[src/rtl/fetch_instruction.sv]
// fetch_instruction: instruction-fetch stage.
// Owns the program counter and drives a single-outstanding instruction-memory
// read handshake. It delivers instr / next_PC_normal pairs to IF/ID and
// squashes wrong-path fetches when execute redirects the PC.
// Optional feature macro: FETCH_ALIGN_CHECK_EN. When it is defined, an odd
// redirect target sets the sticky err flag and halts fetch. When it is not
// defined, the target is forced even and err stays 0.
module fetch_instruction #(
  parameter logic [15:0] RESET_PC  = 16'h0000,
  parameter logic [15:0] NOP_INSTR = 16'h0800
) (
  input  logic        clk,
  input  logic        rst_n,
  input  logic        stall_in,
  input  logic        halt_in,
  input  logic        redirect_en,
  input  logic [15:0] redirect_pc,
  output logic        imem_rd,
  output logic [15:0] imem_addr,
  input  logic        imem_stall,
  input  logic        imem_done,
  input  logic [15:0] imem_data,
  output logic [15:0] instr,
  output logic [15:0] next_PC_normal,
  output logic        instr_valid,
  output logic        err
);

`ifdef FETCH_ALIGN_CHECK_EN
  localparam bit ALIGN_CHECK = 1'b1;
`else
  localparam bit ALIGN_CHECK = 1'b0;
`endif

  typedef enum logic [2:0] {
    S_FETCH,
    S_WAIT,
    S_VALID,
    S_SQUASH,
    S_HALTED
  } state_t;

  state_t      state_q, state_d;
  logic [15:0] pc_q, pc_d;
  logic [15:0] instr_q, instr_d;
  logic [15:0] npc_q, npc_d;
  logic        valid_q, valid_d;
  logic        halt_pend_q, halt_pend_d;  // SQUASH exits to HALTED instead of FETCH
  logic        err_q, err_d;

  logic        accepted;     // request handed to memory this cycle
  logic        busy_after;   // a request is still outstanding after this edge
  logic        misaligned;   // odd redirect target while alignment checking is on

  // Read request: issued in FETCH, or in VALID when the held instruction drains.
  assign imem_rd   = rst_n && ((state_q == S_FETCH) || (state_q == S_VALID && !stall_in));
  assign imem_addr = pc_q;

  assign instr          = instr_q;
  assign next_PC_normal = npc_q;
  assign instr_valid    = valid_q;
  assign err            = err_q;

  // Next-state, PC and output-register update; redirect beats halt beats stall.
  always_comb begin
    // NOTE: every signal driven here gets a default first so no latch is inferred.
    state_d     = state_q;
    pc_d        = pc_q;
    instr_d     = instr_q;
    npc_d       = npc_q;
    valid_d     = valid_q;
    halt_pend_d = halt_pend_q;
    err_d       = err_q;

    accepted   = imem_rd && !imem_stall;
    busy_after = accepted ? !imem_done
                          : ((state_q == S_WAIT || state_q == S_SQUASH) && !imem_done);
    misaligned = ALIGN_CHECK && redirect_pc[0];

    if (redirect_en) begin
      // Any data returned this cycle belongs to the wrong path and is dropped.
      valid_d = 1'b0;
      instr_d = NOP_INSTR;
      if (misaligned) begin
        err_d       = 1'b1;
        halt_pend_d = 1'b1;
        state_d     = busy_after ? S_SQUASH : S_HALTED;
      end else begin
        pc_d        = {redirect_pc[15:1], 1'b0};
        halt_pend_d = 1'b0;
        state_d     = busy_after ? S_SQUASH : S_FETCH;
      end
    end else if (halt_in && state_q != S_HALTED) begin
      // PC stays frozen; an in-flight read must still be drained before halting.
      valid_d     = 1'b0;
      instr_d     = NOP_INSTR;
      halt_pend_d = 1'b1;
      state_d     = busy_after ? S_SQUASH : S_HALTED;
    end else begin
      case (state_q)
        S_FETCH, S_VALID: begin
          // A stalled VALID simply holds everything; otherwise the held
          // instruction is consumed and this cycle acts as a FETCH.
          if (state_q == S_FETCH || !stall_in) begin
            valid_d = 1'b0;
            instr_d = NOP_INSTR;
            if (accepted && imem_done) begin
              instr_d = imem_data;
              npc_d   = pc_q + 16'd2;
              pc_d    = pc_q + 16'd2;
              valid_d = 1'b1;
              state_d = S_VALID;
            end else if (accepted) begin
              state_d = S_WAIT;
            end else begin
              state_d = S_FETCH;
            end
          end
        end
        S_WAIT: begin
          if (imem_done) begin
            instr_d = imem_data;
            npc_d   = pc_q + 16'd2;
            pc_d    = pc_q + 16'd2;
            valid_d = 1'b1;
            state_d = S_VALID;
          end
        end
        S_SQUASH: begin
          if (imem_done) begin
            state_d     = halt_pend_q ? S_HALTED : S_FETCH;
            halt_pend_d = 1'b0;
          end
        end
        S_HALTED: begin
          state_d = S_HALTED;
        end
        default: begin
          state_d = S_FETCH;
        end
      endcase
    end
  end

  // State and output registers with asynchronous active-low reset.
  always_ff @(posedge clk or negedge rst_n) begin
    if (!rst_n) begin
      state_q     <= S_FETCH;
      pc_q        <= RESET_PC;
      instr_q     <= NOP_INSTR;
      npc_q       <= 16'h0000;
      valid_q     <= 1'b0;
      halt_pend_q <= 1'b0;
      err_q       <= 1'b0;
    end else begin
      // NOTE: non-blocking assignments so every register samples pre-edge values.
      state_q     <= state_d;
      pc_q        <= pc_d;
      instr_q     <= instr_d;
      npc_q       <= npc_d;
      valid_q     <= valid_d;
      halt_pend_q <= halt_pend_d;
      err_q       <= err_d;
    end
  end

endmodule

[config.mk]
export PLATFORM = asap7
export DESIGN_NAME = fetch_instruction
export DESIGN_NICKNAME = d
export VERILOG_FILES = /design/src/rtl/fetch_instruction.sv
export SDC_FILE = /design/constraint.sdc
export NUM_CORES = 1
export LEC_CHECK = 0
export BUFFER_PORTS_ARGS = -buffer_cell BUFx2_ASAP7_75t_R
export CORE_MARGIN = 1.5
export CORE_UTILIZATION = 57
export CORNER = TC
export DETAILED_ROUTE_END_ITERATION = 8
export GPL_ROUTABILITY_DRIVEN = 0
export HOLD_SLACK_MARGIN = 15.0
export MAX_ROUTING_LAYER = M5
export PLACE_DENSITY_LB_ADDON = 0.12
export SKIP_CTS_REPAIR_TIMING = 1
export SYNTH_ARGS = -nofsm -noshare
export SYNTH_HDL_FRONTEND = slang
export SYNTH_SLANG_ARGS = --single-unit
[constraint.sdc]
# times in ps, capacitances in fF
create_clock -name clk -period 902 [get_ports clk]
set_input_delay 90.2 -clock clk [delete_from_list [all_inputs] [get_ports clk]]
set_output_delay 90.2 -clock clk [all_outputs]
set_load 5 [all_outputs]
# Yosys cells after proc, flatten, opt, wreduce, memory -nomap -nowiden
# Cells that the tools add are included.
[op_classes]
addsub = 1
n_eq_ne = 15
n_mux = 34
bitwise = 2
n_reduce_logical = 24
[op_table]
columns = ["cell", "n"]
rows = [
  ["16-bit two-way mux", 10],
  ["16-bit one-hot mux with 2 select lines", 2],
  ["3-bit two-way mux", 7],
  ["16-bit by 2-bit adder with 16-bit output (second input constant)", 1],
  ["3-bit != test (second input constant)", 4],
  ["3-bit one-hot mux with 4 select lines", 1],
  ["1-bit two-way mux", 11],
  ["3-bit nonzero test", 3],
  ["2-bit != test (second input constant)", 4],
  ["4-bit by 3-bit != test with 1-bit output (second input constant)", 2],
  ["3-bit by 2-bit equality test with 1-bit output (second input constant)", 2],
  ["1-bit logical AND", 6],
  ["3-bit AND reduction", 2],
  ["6-bit AND reduction", 1],
  ["5-bit AND reduction", 1],
  ["2-bit two-way mux", 2],
  ["4-bit != test (second input constant)", 1],
  ["4-bit nonzero test", 1],
  ["3-bit by 1-bit equality test with 1-bit output (second input constant)", 1],
  ["3-bit equality test (second input constant)", 1],
  ["1-bit zero test", 3],
  ["3-bit zero test", 1],
  ["1-bit logical OR", 3],
  ["1-bit NOT", 2],
  ["other kinds (4)", 4],
]
[word_totals]
register_bits = 53
inputBits = 39
out_inout_bits = 51
word_cells = 82

# Depth between registers and ports, before layout
# Gate-level depths: netlist (run 1).
[logic_depth]
depth_word = 11
depth_mapped = 9
depth_no_buf = 6

# Least setup slack after synthesis (run 1)
# Ideal clock, no wire load.
[synth_timing]
kind = "input port to flip-flop"
startpoint = "input rst_n"
endpoint = "register pc_q[2] (netlist: imem_addr[2])"
setup_ps = 20.7
t_arrival_ps = 287.9
required_time_ps = 881.3
path_slack_ps = 593.5
cell_stages = 7
path_buffers = 2
cell_sequence = "AND3x1 > OA211x2 > AO32x1 > AND4x1 > BUFx6f > BUFx4f > AO221x2"
[synth_via]
elab_chain_len = 5
[synth_lines]
columns = ["element", "line_no", "rtl"]
rows = [
  ["from (decl)", "13", "input logic rst_n,"],
  ["1-bit logical AND", "56", "assign imem_rd = rst_n && ((state_q == S_FETCH) || (state_q == S_VALID && !stall_in));"],
  ["1-bit logical AND", "75", "accepted = imem_rd && !imem_stall;"],
  ["1-bit logical AND", "107", "if (accepted && imem_done) begin"],
  ["3-bit != test (no line)", "-", ""],
  ["5-bit AND reduction (no line)", "-", ""],
  ["to (signal assigned)", "158", "pc_q <= pc_d;"],
  ["to (decl)", "44", "logic [15:0] pc_q, pc_d;"],
]
# Every way passes these cells.
# A chain may end at the register's enable or synchronous reset.

# Worst setup path after layout (run 1)
[layout_timing]
startpoint = "input rst_n"
endpoint = "register pc_q[5] (netlist: imem_addr[5])"
# The elaborated chain is that of the path after synthesis.

==> impl_metrics.toml, run 1 <==
[outcome]
run_status = "finished clean"

[setup_path]
critical_path.max_stage_delay_ps = 83
timing_worst_setup_path_type = "in2reg"
cp-start-kind = "primary input"
cp_data_required_time_ps = 944
critical_path.slowest_cell = "BUFx3_ASAP7_75t_R"
cp.arrival_ps = 537
critical_path.cell_chain = "BUFx2, BUFx3, AND3x1, OA211x2, AO32x1, AND4x1, BUFx3, AO22x1, AO21x2"
worst_r2r_path_depth = 7
timing.critical_path.to_type = "flop"
worst-path-max-fanout = 57
cp_common_cell = "BUFx3_ASAP7_75t_R"

[route]
drt_first_iter_violations = 104
detail_route.first_pass.iterations = 3
drt-total-wl_um = 844
route.vias.total = 2987
post_drt_wl_per_cell_um = 1.796
drt.antenna.violating_nets = 0
avgViaCountPerCell = 6.355
detail_route.drc_violations = 0

[synth]
synth_area_sq_um = 40.52
avgSynthCellArea_sq_um = 0.1442
yosysTopAreaCellShare_pct = 47.72
synth_commonest_cells = "65 x INVx1_ASAP7_75t_R, 51 x DFFASRHQNx1_ASAP7_75t_R, 20 x AO22x1_ASAP7_75t_R, 20 x NOR2x1_ASAP7_75t_R, 19 x AO21x1_ASAP7_75t_R"
synth_most_common_cell = "INVx1_ASAP7_75t_R"
yosys_warnings = 1
synth.ff_latch_count = 51
synth_seq_area_share_pct = 47.72
synth_instances = 281
post_synth_main_area_contributors = "DFFASRHQNx1_ASAP7_75t_R 48%, INVx1_ASAP7_75t_R 7.0%, AO22x1_ASAP7_75t_R 6.5%"
synth_top_area_cell = "DFFASRHQNx1_ASAP7_75t_R"
synth_cell_type_count = 35
ys_dominant_reg_cell = "DFFASRHQNx1_ASAP7_75t_R"
synth-async-reset-ratio_pct = 100.0

[timing]
clock.fmax_mhz = 2021
timing.final.crit_share_pct = 54.87
finalHoldViolCount = 0
unrepaired_setup_endpoints_after_global_routing = "no"
final.setup.tns_ps = 0
setup_viol_count_final = 0
final.setup_skew_ps = 6.701
worst_max_slew_margin_expressed_relative_to_the_limit_pct = 47.27
finalMaxSlewViolations = 0
max_slew.worst_pin.slew_ps = 168.7
period_minus_slack_ps = 494.9

[floorplan]
initial_utilization_pct = 59.76
placement_rows = 30
die_ar_sq_um = 130.7
dieWidth_um = 11.43
die_h_um = 11.43
design.portCount = 90
core_region_area_sq_um = 67.80

[cts]
clock-sinks = 51
ctsRootBufferMaster = "BUFx2_ASAP7_75t_R"
worst_setup_hold_path_clk_slew_ps = 45
worstSkewPairLatency_ps = 59
number_of_clock_buffers_inserted_by_tritoncts = 5
tritoncts = "built"
htree_num_levels = 2
clk_path_buf_depth = 2

[global_route]
grt_overflow_total = 0
grt_pass1_vias = 2819
grt_max_degree = 58
tot_gr_track_use_pct = 10.25
grt_first_pass_wirelength_um = 1362

[hold_path]
holdPathStages = 2
min_path_type = "in2reg"

[placed_design]
io_buffers = 85
dp.final_hpwl_um = 634.4

[cells_and_area]
finish.utilization_pct = 73.01
antenna-diode-count = 0
fin_nets = 448
syn_to_final_growth_pct = 22.17
drive_gt1_share_pct = 34.88

[pwr]
pwr_dens_nw_per_um2 = 3759
p_leak_uw = 0.03089
power.ir.vdd_worst_mv = 0.7734

[job]
maxCapViolCount = 0
[power breakdown]
group | total, uW | leakage (uW) | switching [uW] | internal (uW)
combinational | 78.5 | 0.0220 | 45.9 | 32.5
clock | 28.9 | 0.000563 | 21.2 | 7.72
sequential | 78.7 | 0.00835 | 10.1 | 68.6
[cell families (layout without fill, tap and decap cells)]
group / count (synthesis) / count (layout) / synth area share, %
AO/OA/AOI/OAI: 84 / 84 / 24.29
XOR/XNOR: 13 / 13 / 5.146
buffers and inverters: 83 / 160 / 11.95
flip-flops: 51 / 51 / 47.72
other: 2 / 54 / 0.2159
AND/OR/NAND/NOR: 48 / 48 / 10.69
[area by class of cell]
cell class,instances,area [sq um]
clock buffers,6,0.4374
clock inverters,2,0.1458
fillers,401,18.30
inverters,65,2.843
multi-input cells,145,16.26
flip-flops and latches,51,19.33
well taps,60,1.750
tie cells,54,2.362
repair buffers,87,6.371
[critical path: cells and delay by family]
family,cells,cell delay [ps]
AO/OA/AOI/OAI,4,125
AND/OR/NAND/NOR,2,118
buffers and inverters,3,162
[cells in the final DEF (no fill, tap or decap), types with 3 or more instances in the layout]
cell                     Yosys  routed
TIEHIx1_ASAP7_75t_R          1      51
AO22x1_ASAP7_75t_R          20      20
OR2x2_ASAP7_75t_R            6       6
AO21x2_ASAP7_75t_R          10      10
BUFx2_ASAP7_75t_R            9      91
AO22x2_ASAP7_75t_R           8       8
XNOR2x2_ASAP7_75t_R         13      13
NAND2x1_ASAP7_75t_R          3       3
OR4x1_ASAP7_75t_R            4       4
AND2x2_ASAP7_75t_R           3       3
DFFASRHQNx1_ASAP7_75t_R     51      51
AO32x1_ASAP7_75t_R          11      11
TIELOx1_ASAP7_75t_R          1       3
OR3x1_ASAP7_75t_R            5       5
AND3x1_ASAP7_75t_R           4       4
AO21x1_ASAP7_75t_R          19      19
OA21x2_ASAP7_75t_R           4       4
NOR2x1_ASAP7_75t_R          20      20
INVx1_ASAP7_75t_R           65      65
[layer usage]
metal	vias to the layer above	routed length, um	GRT usage (%)
M1	1132	-	-
M5	0	62	4.131
M2	1607	308	16.74
M7	-	0	-
M6	0	0	-
M3	193	402	15.65
M4	55	71	2.122
[path summary, 6_finish.rpt]
path                       slack, ps                             to                   start
max                              407       imem_addr[5]$_DFFE_PN0P_                   rst_n
min                               42           instr[2]$_DFFE_PN0P_            imem_data[2]
max reg2reg                      452       imem_addr[5]$_DFFE_PN0P_  state_q[2]$_DFFE_PN0P_
min reg2reg                       56          instr[11]$_DFFE_PN1P_   instr[11]$_DFFE_PN1P_
max in group asynchronous        754          instr[11]$_DFFE_PN1P_                   rst_n
min in group asynchronous         60  next_PC_normal[9]$_DFFE_PN0P_                   rst_n
[state kept, by name (all words and copies together), names as in the netlist]
| name | count |
|---|---|
| halt_pend_q | 1 |
| next_PC_normal | 15 |
| instr | 16 |
| imem_addr | 15 |
| instr_valid | 1 |
| state_q | 3 |
[metrics by stage]
step / area [sq um] / total power [uW] / hold WS [ps] / setup slack [ps] / std cells
6_report: 49.50 / 186.1 / 42.26 / 407.1 / 470
5_1_grt: 49.50 / 192.9 / 37.21 / 399.4 / 470
4_1_cts: 49.50 / 187.3 / 41.50 / 427.4 / 470
3_5_place_dp: 48.92 / 159.7 / 57.24 / 363.0 / 462
3_3_place_gp: 48.92 / 158.5 / 57.06 / 361.5 / 462
2_1_floorplan: 42.79 / 138.1 / 55.19 / 593.5 / 333
(Power assumes the default switching activity.)
==> run 2, diff against run 1 <==
--- a/config.mk
+++ b/config.mk
@@ -7,7 +7,7 @@
 export LEC_CHECK = 0
 export BUFFER_PORTS_ARGS = -buffer_cell BUFx2_ASAP7_75t_R
 export CORE_MARGIN = 1.5
-export CORE_UTILIZATION = 57
+export CORE_UTILIZATION = 48
 export CORNER = TC
 export DETAILED_ROUTE_END_ITERATION = 8
 export GPL_ROUTABILITY_DRIVEN = 0
==> constraint.sdc (replaced) <==
# times in ps, capacitances in fF
create_clock -name clk -period 400 [get_ports clk]
set_input_delay 40 -clock clk [delete_from_list [all_inputs] [get_ports clk]]
set_output_delay 40 -clock clk [all_outputs]
set_load 5 [all_outputs]
==> impl_metrics.toml, run 2 (synthesized netlist as in run 1, its figures left out) <==
[outcome]
run_status = "finished clean"

[pwr]
sequentialPowerShare_pct = 39.8
net-switching-power_uw = 175.5
comb_power_share_pct = 42.1
pwr_dens_nw_per_um2 = 8220
p_total_uw = 443.3
power_report.internal_total_uw = 267.8
power.ir.vdd_worst_mv = 3.108
power.clock.fraction_pct = 18.1
p_leak_uw = 0.03535
sw_frac_of_total_pct = 39.59

[timing]
finalWorstSetupSlack_ps = 70.82
finalHoldWorstSlack_ps = 20.80
finalHoldViolCount = 0
period_minus_slack_ps = 329.2
final.setup.tns_ps = 0
final.setup_skew_ps = 5.747
unrepaired_setup_endpoints_after_global_routing = "no"
setup_viol_count_final = 0
worst_max_slew_margin_expressed_relative_to_the_limit_pct = 44.70
clock.fmax_mhz = 3038
timing.final.crit_share_pct = 82.29
max_slew.worst_pin.slew_ps = 177.0
finalMaxSlewViolations = 0

[setup_path]
critical_path.slowest_cell = "DFFASRHQNx1_ASAP7_75t_R"
cp_common_cell = "AO32x1_ASAP7_75t_R"
critPathLaunch = "state_q[0]$_DFFE_PN0P_"
timing.critical_path.to_type = "flop"
critical_path_cell_count = 7
reg2reg_to = "imem_addr[4]$_DFFE_PN0P_"
reg2reg_slack_ps = 71
worst_r2r_path_depth = 7
cp_data_required_time_ps = 442
worst_r2r_startpoint = "state_q[0]$_DFFE_PN0P_"
cp.arrival_ps = 371
critical_path.max_stage_delay_ps = 77
path_buf_inv = 1
cp-start-kind = "flop"
critical_path.cell_chain = "AND3x1, OA211x2, AO32x1, AND4x1, BUFx6f, AO32x1, AO21x2"
worst-path-max-fanout = 51
timing_worst_setup_path_type = "reg2reg"
cpLargestDelayFamily = "compound AO/OA/AOI/OAI gates"

[global_route]
grt_overflow_total = 0
grt_pass1_vias = 2858
grt_first_pass_wirelength_um = 1366
tot_gr_track_use_pct = 9.048
grt_max_degree = 52

[cells_and_area]
fin_nets = 502
drive_gt1_share_pct = 42.46
layout.cells.most_common = "BUFx2_ASAP7_75t_R"
finish.utilization_pct = 66.33
largest_reg_flops = 16
antenna-diode-count = 0
layout.cells.most_common_list = "142 x BUFx2_ASAP7_75t_R, 65 x INVx1_ASAP7_75t_R, 51 x DFFASRHQNx1_ASAP7_75t_R, 51 x TIEHIx1_ASAP7_75t_R"
syn_to_final_growth_pct = 33.10

[floorplan]
placement_rows = 33
die_h_um = 12.19
die_ar_sq_um = 148.5
initial_utilization_pct = 49.83
dieWidth_um = 12.19
core_region_area_sq_um = 81.31
design.portCount = 90

[cts]
htree_num_levels = 2
worst_setup_hold_path_clk_slew_ps = 43
worstSkewPairLatency_ps = 58
number_of_clock_buffers_inserted_by_tritoncts = 5
clk_path_buf_depth = 2
clock-sinks = 51
ctsRootBufferMaster = "BUFx2_ASAP7_75t_R"
tritoncts = "built"

[route]
avgViaCountPerCell = 6.096
detail_route.first_pass.iterations = 3
drt_first_iter_violations = 113
drt.antenna.violating_nets = 0
detail_route.drc_violations = 0
drt-total-wl_um = 895
route.vias.total = 3231
post_drt_wl_per_cell_um = 1.689

[placed_design]
preCtsSetupSlack_ps = 85.60
io_buffers = 85
dp.final_hpwl_um = 637.4

[hold_path]
timing.hold.worst_endpoint = "imem_addr[2]$_DFFE_PN0P_"
hold_path_startpoint = "redirect_pc[2]"
min_path_type = "in2reg"
holdPathStages = 3

[job]
maxCapViolCount = 0
## run 2: changes by cell type in the layout (fill, tap and decap cells not counted)
| cell | previous run | this run |
|---|---|---|
| BUFx2_ASAP7_75t_R | 91 | 142 |
| BUFx10_ASAP7_75t_R | 0 | 1 |
| BUFx3_ASAP7_75t_R | 2 | 3 |
| BUFx6f_ASAP7_75t_R | 0 | 1 |
| BUFx8_ASAP7_75t_R | 0 | 1 |
| INVx3_ASAP7_75t_R | 2 | 1 |
## run 2: cell type report
type | count | area (sq um)
clock inverter | 1 | 0.07290
clock buffer | 7 | 0.7436
timing repair buffer | 141 | 10.40
tap | 66 | 1.925
multi-input combinational | 145 | 16.26
fill | 464 | 27.38
inverter | 65 | 2.843
tie | 54 | 2.362
sequential | 51 | 19.33
## run 2: worst max-delay path by stage
| stage | to | slack, ps |
|---|---|---|
| 5_1_grt | imem_addr[4]$_DFFE_PN0P_ | 65 |
| 3_3_place_gp | imem_addr[15]$_DFFE_PN0P_ | 87 |
| 4_1_cts | imem_addr[7]$_DFFE_PN0P_ | 76 |
| 3_5_place_dp | imem_addr[15]$_DFFE_PN0P_ | 86 |
| 6_report | imem_addr[4]$_DFFE_PN0P_ | 71 |
| 2_1_floorplan | imem_addr[2]$_DFFE_PN0P_ | 104 |
## run 2: worst reg2reg max path, stage delays in order (launching register included)
cell and delay [ps]:
DFFASRHQNx1_ASAP7_75t_R 77, AND3x1_ASAP7_75t_R 32, OA211x2_ASAP7_75t_R 31, AO32x1_ASAP7_75t_R 28, AND4x1_ASAP7_75t_R 38, BUFx6f_ASAP7_75t_R 40, AO32x1_ASAP7_75t_R 50, AO21x2_ASAP7_75t_R 18
## run 2: stage by stage
stage          std cells  cell area, sq um
2_1_floorplan        333             42.79
3_3_place_gp         470             49.32
3_5_place_dp         470             49.32
4_1_cts              478             50.14
5_1_grt              530             53.93
6_report             530             53.93
## run 2: power by group through the flow
stage / registers, uW / logic (uW) / clock network, uW
final: 177 / 187 / 80.2
after global routing: 179 / 195 / 85.8
after CTS: 177 / 180 / 81.5
after detailed placement: 181 / 179 / 0
after global placement: 180 / 179 / 0
after floorplan: 178 / 133 / 0
## run 2: layer usage
metal | global-route usage [%] | up-vias | routed length, um
M6 | - | 0 | 0
M3 | 13.15 | 211 | 412
M2 | 15.83 | 1726 | 344
M5 | 3.149 | 0 | 64
M4 | 2.021 | 54 | 75
M1 | - | 1240 | -
M7 | - | - | 0
==> run 3, diff against run 2 <==
==> constraint.sdc (replaced) <==
# times in ps, capacitances in fF
create_clock -name clk -period 280 [get_ports clk]
set_input_delay 28 -clock clk [delete_from_list [all_inputs] [get_ports clk]]
set_output_delay 28 -clock clk [all_outputs]
set_load 5 [all_outputs]
==> impl_metrics.toml, run 3 (synthesized netlist as in run 1, its figures left out) <==
[outcome]
run_status = "finished, violations left"
failed_checks = "setup timing"

[pwr]
sw_frac_of_total_pct = 41.43
power.clock.fraction_pct = 15.8
p_leak_uw = 0.04369
pwr_dens_nw_per_um2 = 10850
p_total_uw = 641.7
power_report.internal_total_uw = 375.8
comb_power_share_pct = 45.3
sequentialPowerShare_pct = 38.9
power.ir.vdd_worst_mv = 3.896
net-switching-power_uw = 265.8

[timing]
final.setup.tns_ps = -385.1
period_minus_slack_ps = 298.3
finalHoldViolCount = 0
unrepaired_setup_endpoints_after_global_routing = "yes"
setup_viol_count_final = 35
worst_max_slew_margin_expressed_relative_to_the_limit_pct = 42.10
finalMaxSlewViolations = 0
clock.fmax_mhz = 3352
finalWorstSetupSlack_ps = -18.29
max_slew.worst_pin.slew_ps = 185.3
final.setup_skew_ps = 6.413
timing.final.crit_share_pct = 106.5

[route]
post_drt_wl_per_cell_um = 1.702
detail_route.first_pass.iterations = 4
drt_first_iter_violations = 67
drt.antenna.violating_nets = 0
drt-total-wl_um = 1006
avgViaCountPerCell = 6.037
detail_route.drc_violations = 0
route.vias.total = 3568

[cells_and_area]
fin_nets = 563
drive_gt1_share_pct = 50.10
layout.cells.most_common_list = "174 x BUFx2_ASAP7_75t_R, 65 x INVx1_ASAP7_75t_R, 51 x DFFASRHQNx1_ASAP7_75t_R, 51 x TIEHIx1_ASAP7_75t_R, 27 x BUFx3_ASAP7_75t_R"
antenna-diode-count = 0
syn_to_final_growth_pct = 45.92
final_cell_area_sq_um = 59.12
largest_reg_flops = 16
layout.cells.most_common = "BUFx2_ASAP7_75t_R"
stdcell_count = 591
fill_cells = 434

[cts]
worstSkewPairLatency_ps = 60
clock-sinks = 51
tritoncts = "built"
htree_num_levels = 2
number_of_clock_buffers_inserted_by_tritoncts = 5
clk_path_buf_depth = 2
ctsRootBufferMaster = "BUFx2_ASAP7_75t_R"
worst_setup_hold_path_clk_slew_ps = 51

[placed_design]
io_buffers = 85
placed_cell_area_sq_um = 51.54
dp.final_hpwl_um = 667.8
dp.cells = 494

[setup_path]
worst_r2r_path_depth = 7
cp.arrival_ps = 344
reg2reg_slack_ps = -18
worst-path-max-fanout = 14
timing.critical_path.to_type = "flop"
timing_worst_setup_path_type = "reg2reg"
cp-start-kind = "flop"
reg2reg_to = "imem_addr[13]$_DFFE_PN0P_"
cp_data_required_time_ps = 326
worst_r2r_startpoint = "state_q[0]$_DFFE_PN0P_"

[global_route]
grt_first_pass_wirelength_um = 1388
tot_gr_track_use_pct = 9.300
grt_overflow_total = 0
grt_max_degree = 52
grt_pass1_vias = 2961

[hold_path]
min_path_type = "in2async"

[floorplan]
core_region_area_sq_um = 81.31
placement_rows = 33
die_h_um = 12.19
initial_utilization_pct = 49.83
die_ar_sq_um = 148.5
design.portCount = 90
dieWidth_um = 12.19

[job]
maxCapViolCount = 0
-- run 3: cell type report --
cell class / instances / area [sq um] / area share [%]
Sequential cell: 51 / 19.33 / 32.70
Multi-Input combinational cell: 145 / 16.33 / 27.62
Timing Repair Buffer: 202 / 15.67 / 26.51
Inverter: 65 / 2.843 / 4.809
Tie cell: 54 / 2.362 / 3.995
Tap cell: 66 / 1.925 / 3.255
Clock buffer: 5 / 0.3645 / 0.6165
Clock inverter: 3 / 0.2916 / 0.4932
-- run 3: routing by layer --
metal | part of all wire (%) | vias up | wire length, um | global-route usage [%]
M1 | - | 1362 | - | -
M2 | 34 | 1919 | 343 | 16.20
M3 | 49 | 230 | 497 | 13.68
M4 | 9.2 | 57 | 93 | 1.729
M5 | 7.2 | 0 | 72 | 3.450
M6 | 0 | 0 | 0 | -
M7 | 0 | - | 0 | -
-- run 3: per-stage QoR --
stage	util (%)	hold WS, ps	setup WS [ps]
5_1_grt	72.71	17.20	-29.43
6_report	72.71	7.944	-18.29
4_1_cts	64.19	-25.59	-20.35
3_5_place_dp	63.39	51.27	-9.891
3_3_place_gp	63.39	51.10	-7.112
2_1_floorplan	-	1.332	-14.45
-- run 3: power groups by stage --
stage               combinational (uW)  clock, uW  sequential (uW)
global route                       303        110              252
global placement                   267          0              255
CTS                                270        104              249
detailed placement                 268          0              256
floorplan                          190          0              254
finish                             290        102              250
-- run 3: critical path, cell delays in order, from the launching register on --
cell and delay, ps:
DFFASRHQNx1_ASAP7_75t_R 68, AND3x1_ASAP7_75t_R 29, OA211x2_ASAP7_75t_R 29, AO32x1_ASAP7_75t_R 29, AND4x2_ASAP7_75t_R 49, BUFx6f_ASAP7_75t_R 27
AO22x1_ASAP7_75t_R 26, AO21x2_ASAP7_75t_R 22
-- run 3: how the worst max path moves through the flow --
stage | from | to | depth (start not counted)
2_1_floorplan | state_q[2]$_DFFE_PN0P_ | imem_addr[12]$_DFFE_PN0P_ | 9
5_1_grt | state_q[0]$_DFFE_PN0P_ | imem_addr[5]$_DFFE_PN0P_ | 7
4_1_cts | state_q[0]$_DFFE_PN0P_ | imem_addr[13]$_DFFE_PN0P_ | 7
6_report | state_q[0]$_DFFE_PN0P_ | imem_addr[13]$_DFFE_PN0P_ | 7
3_3_place_gp | state_q[2]$_DFFE_PN0P_ | imem_addr[7]$_DFFE_PN0P_ | 7
3_5_place_dp | state_q[0]$_DFFE_PN0P_ | imem_addr[13]$_DFFE_PN0P_ | 7
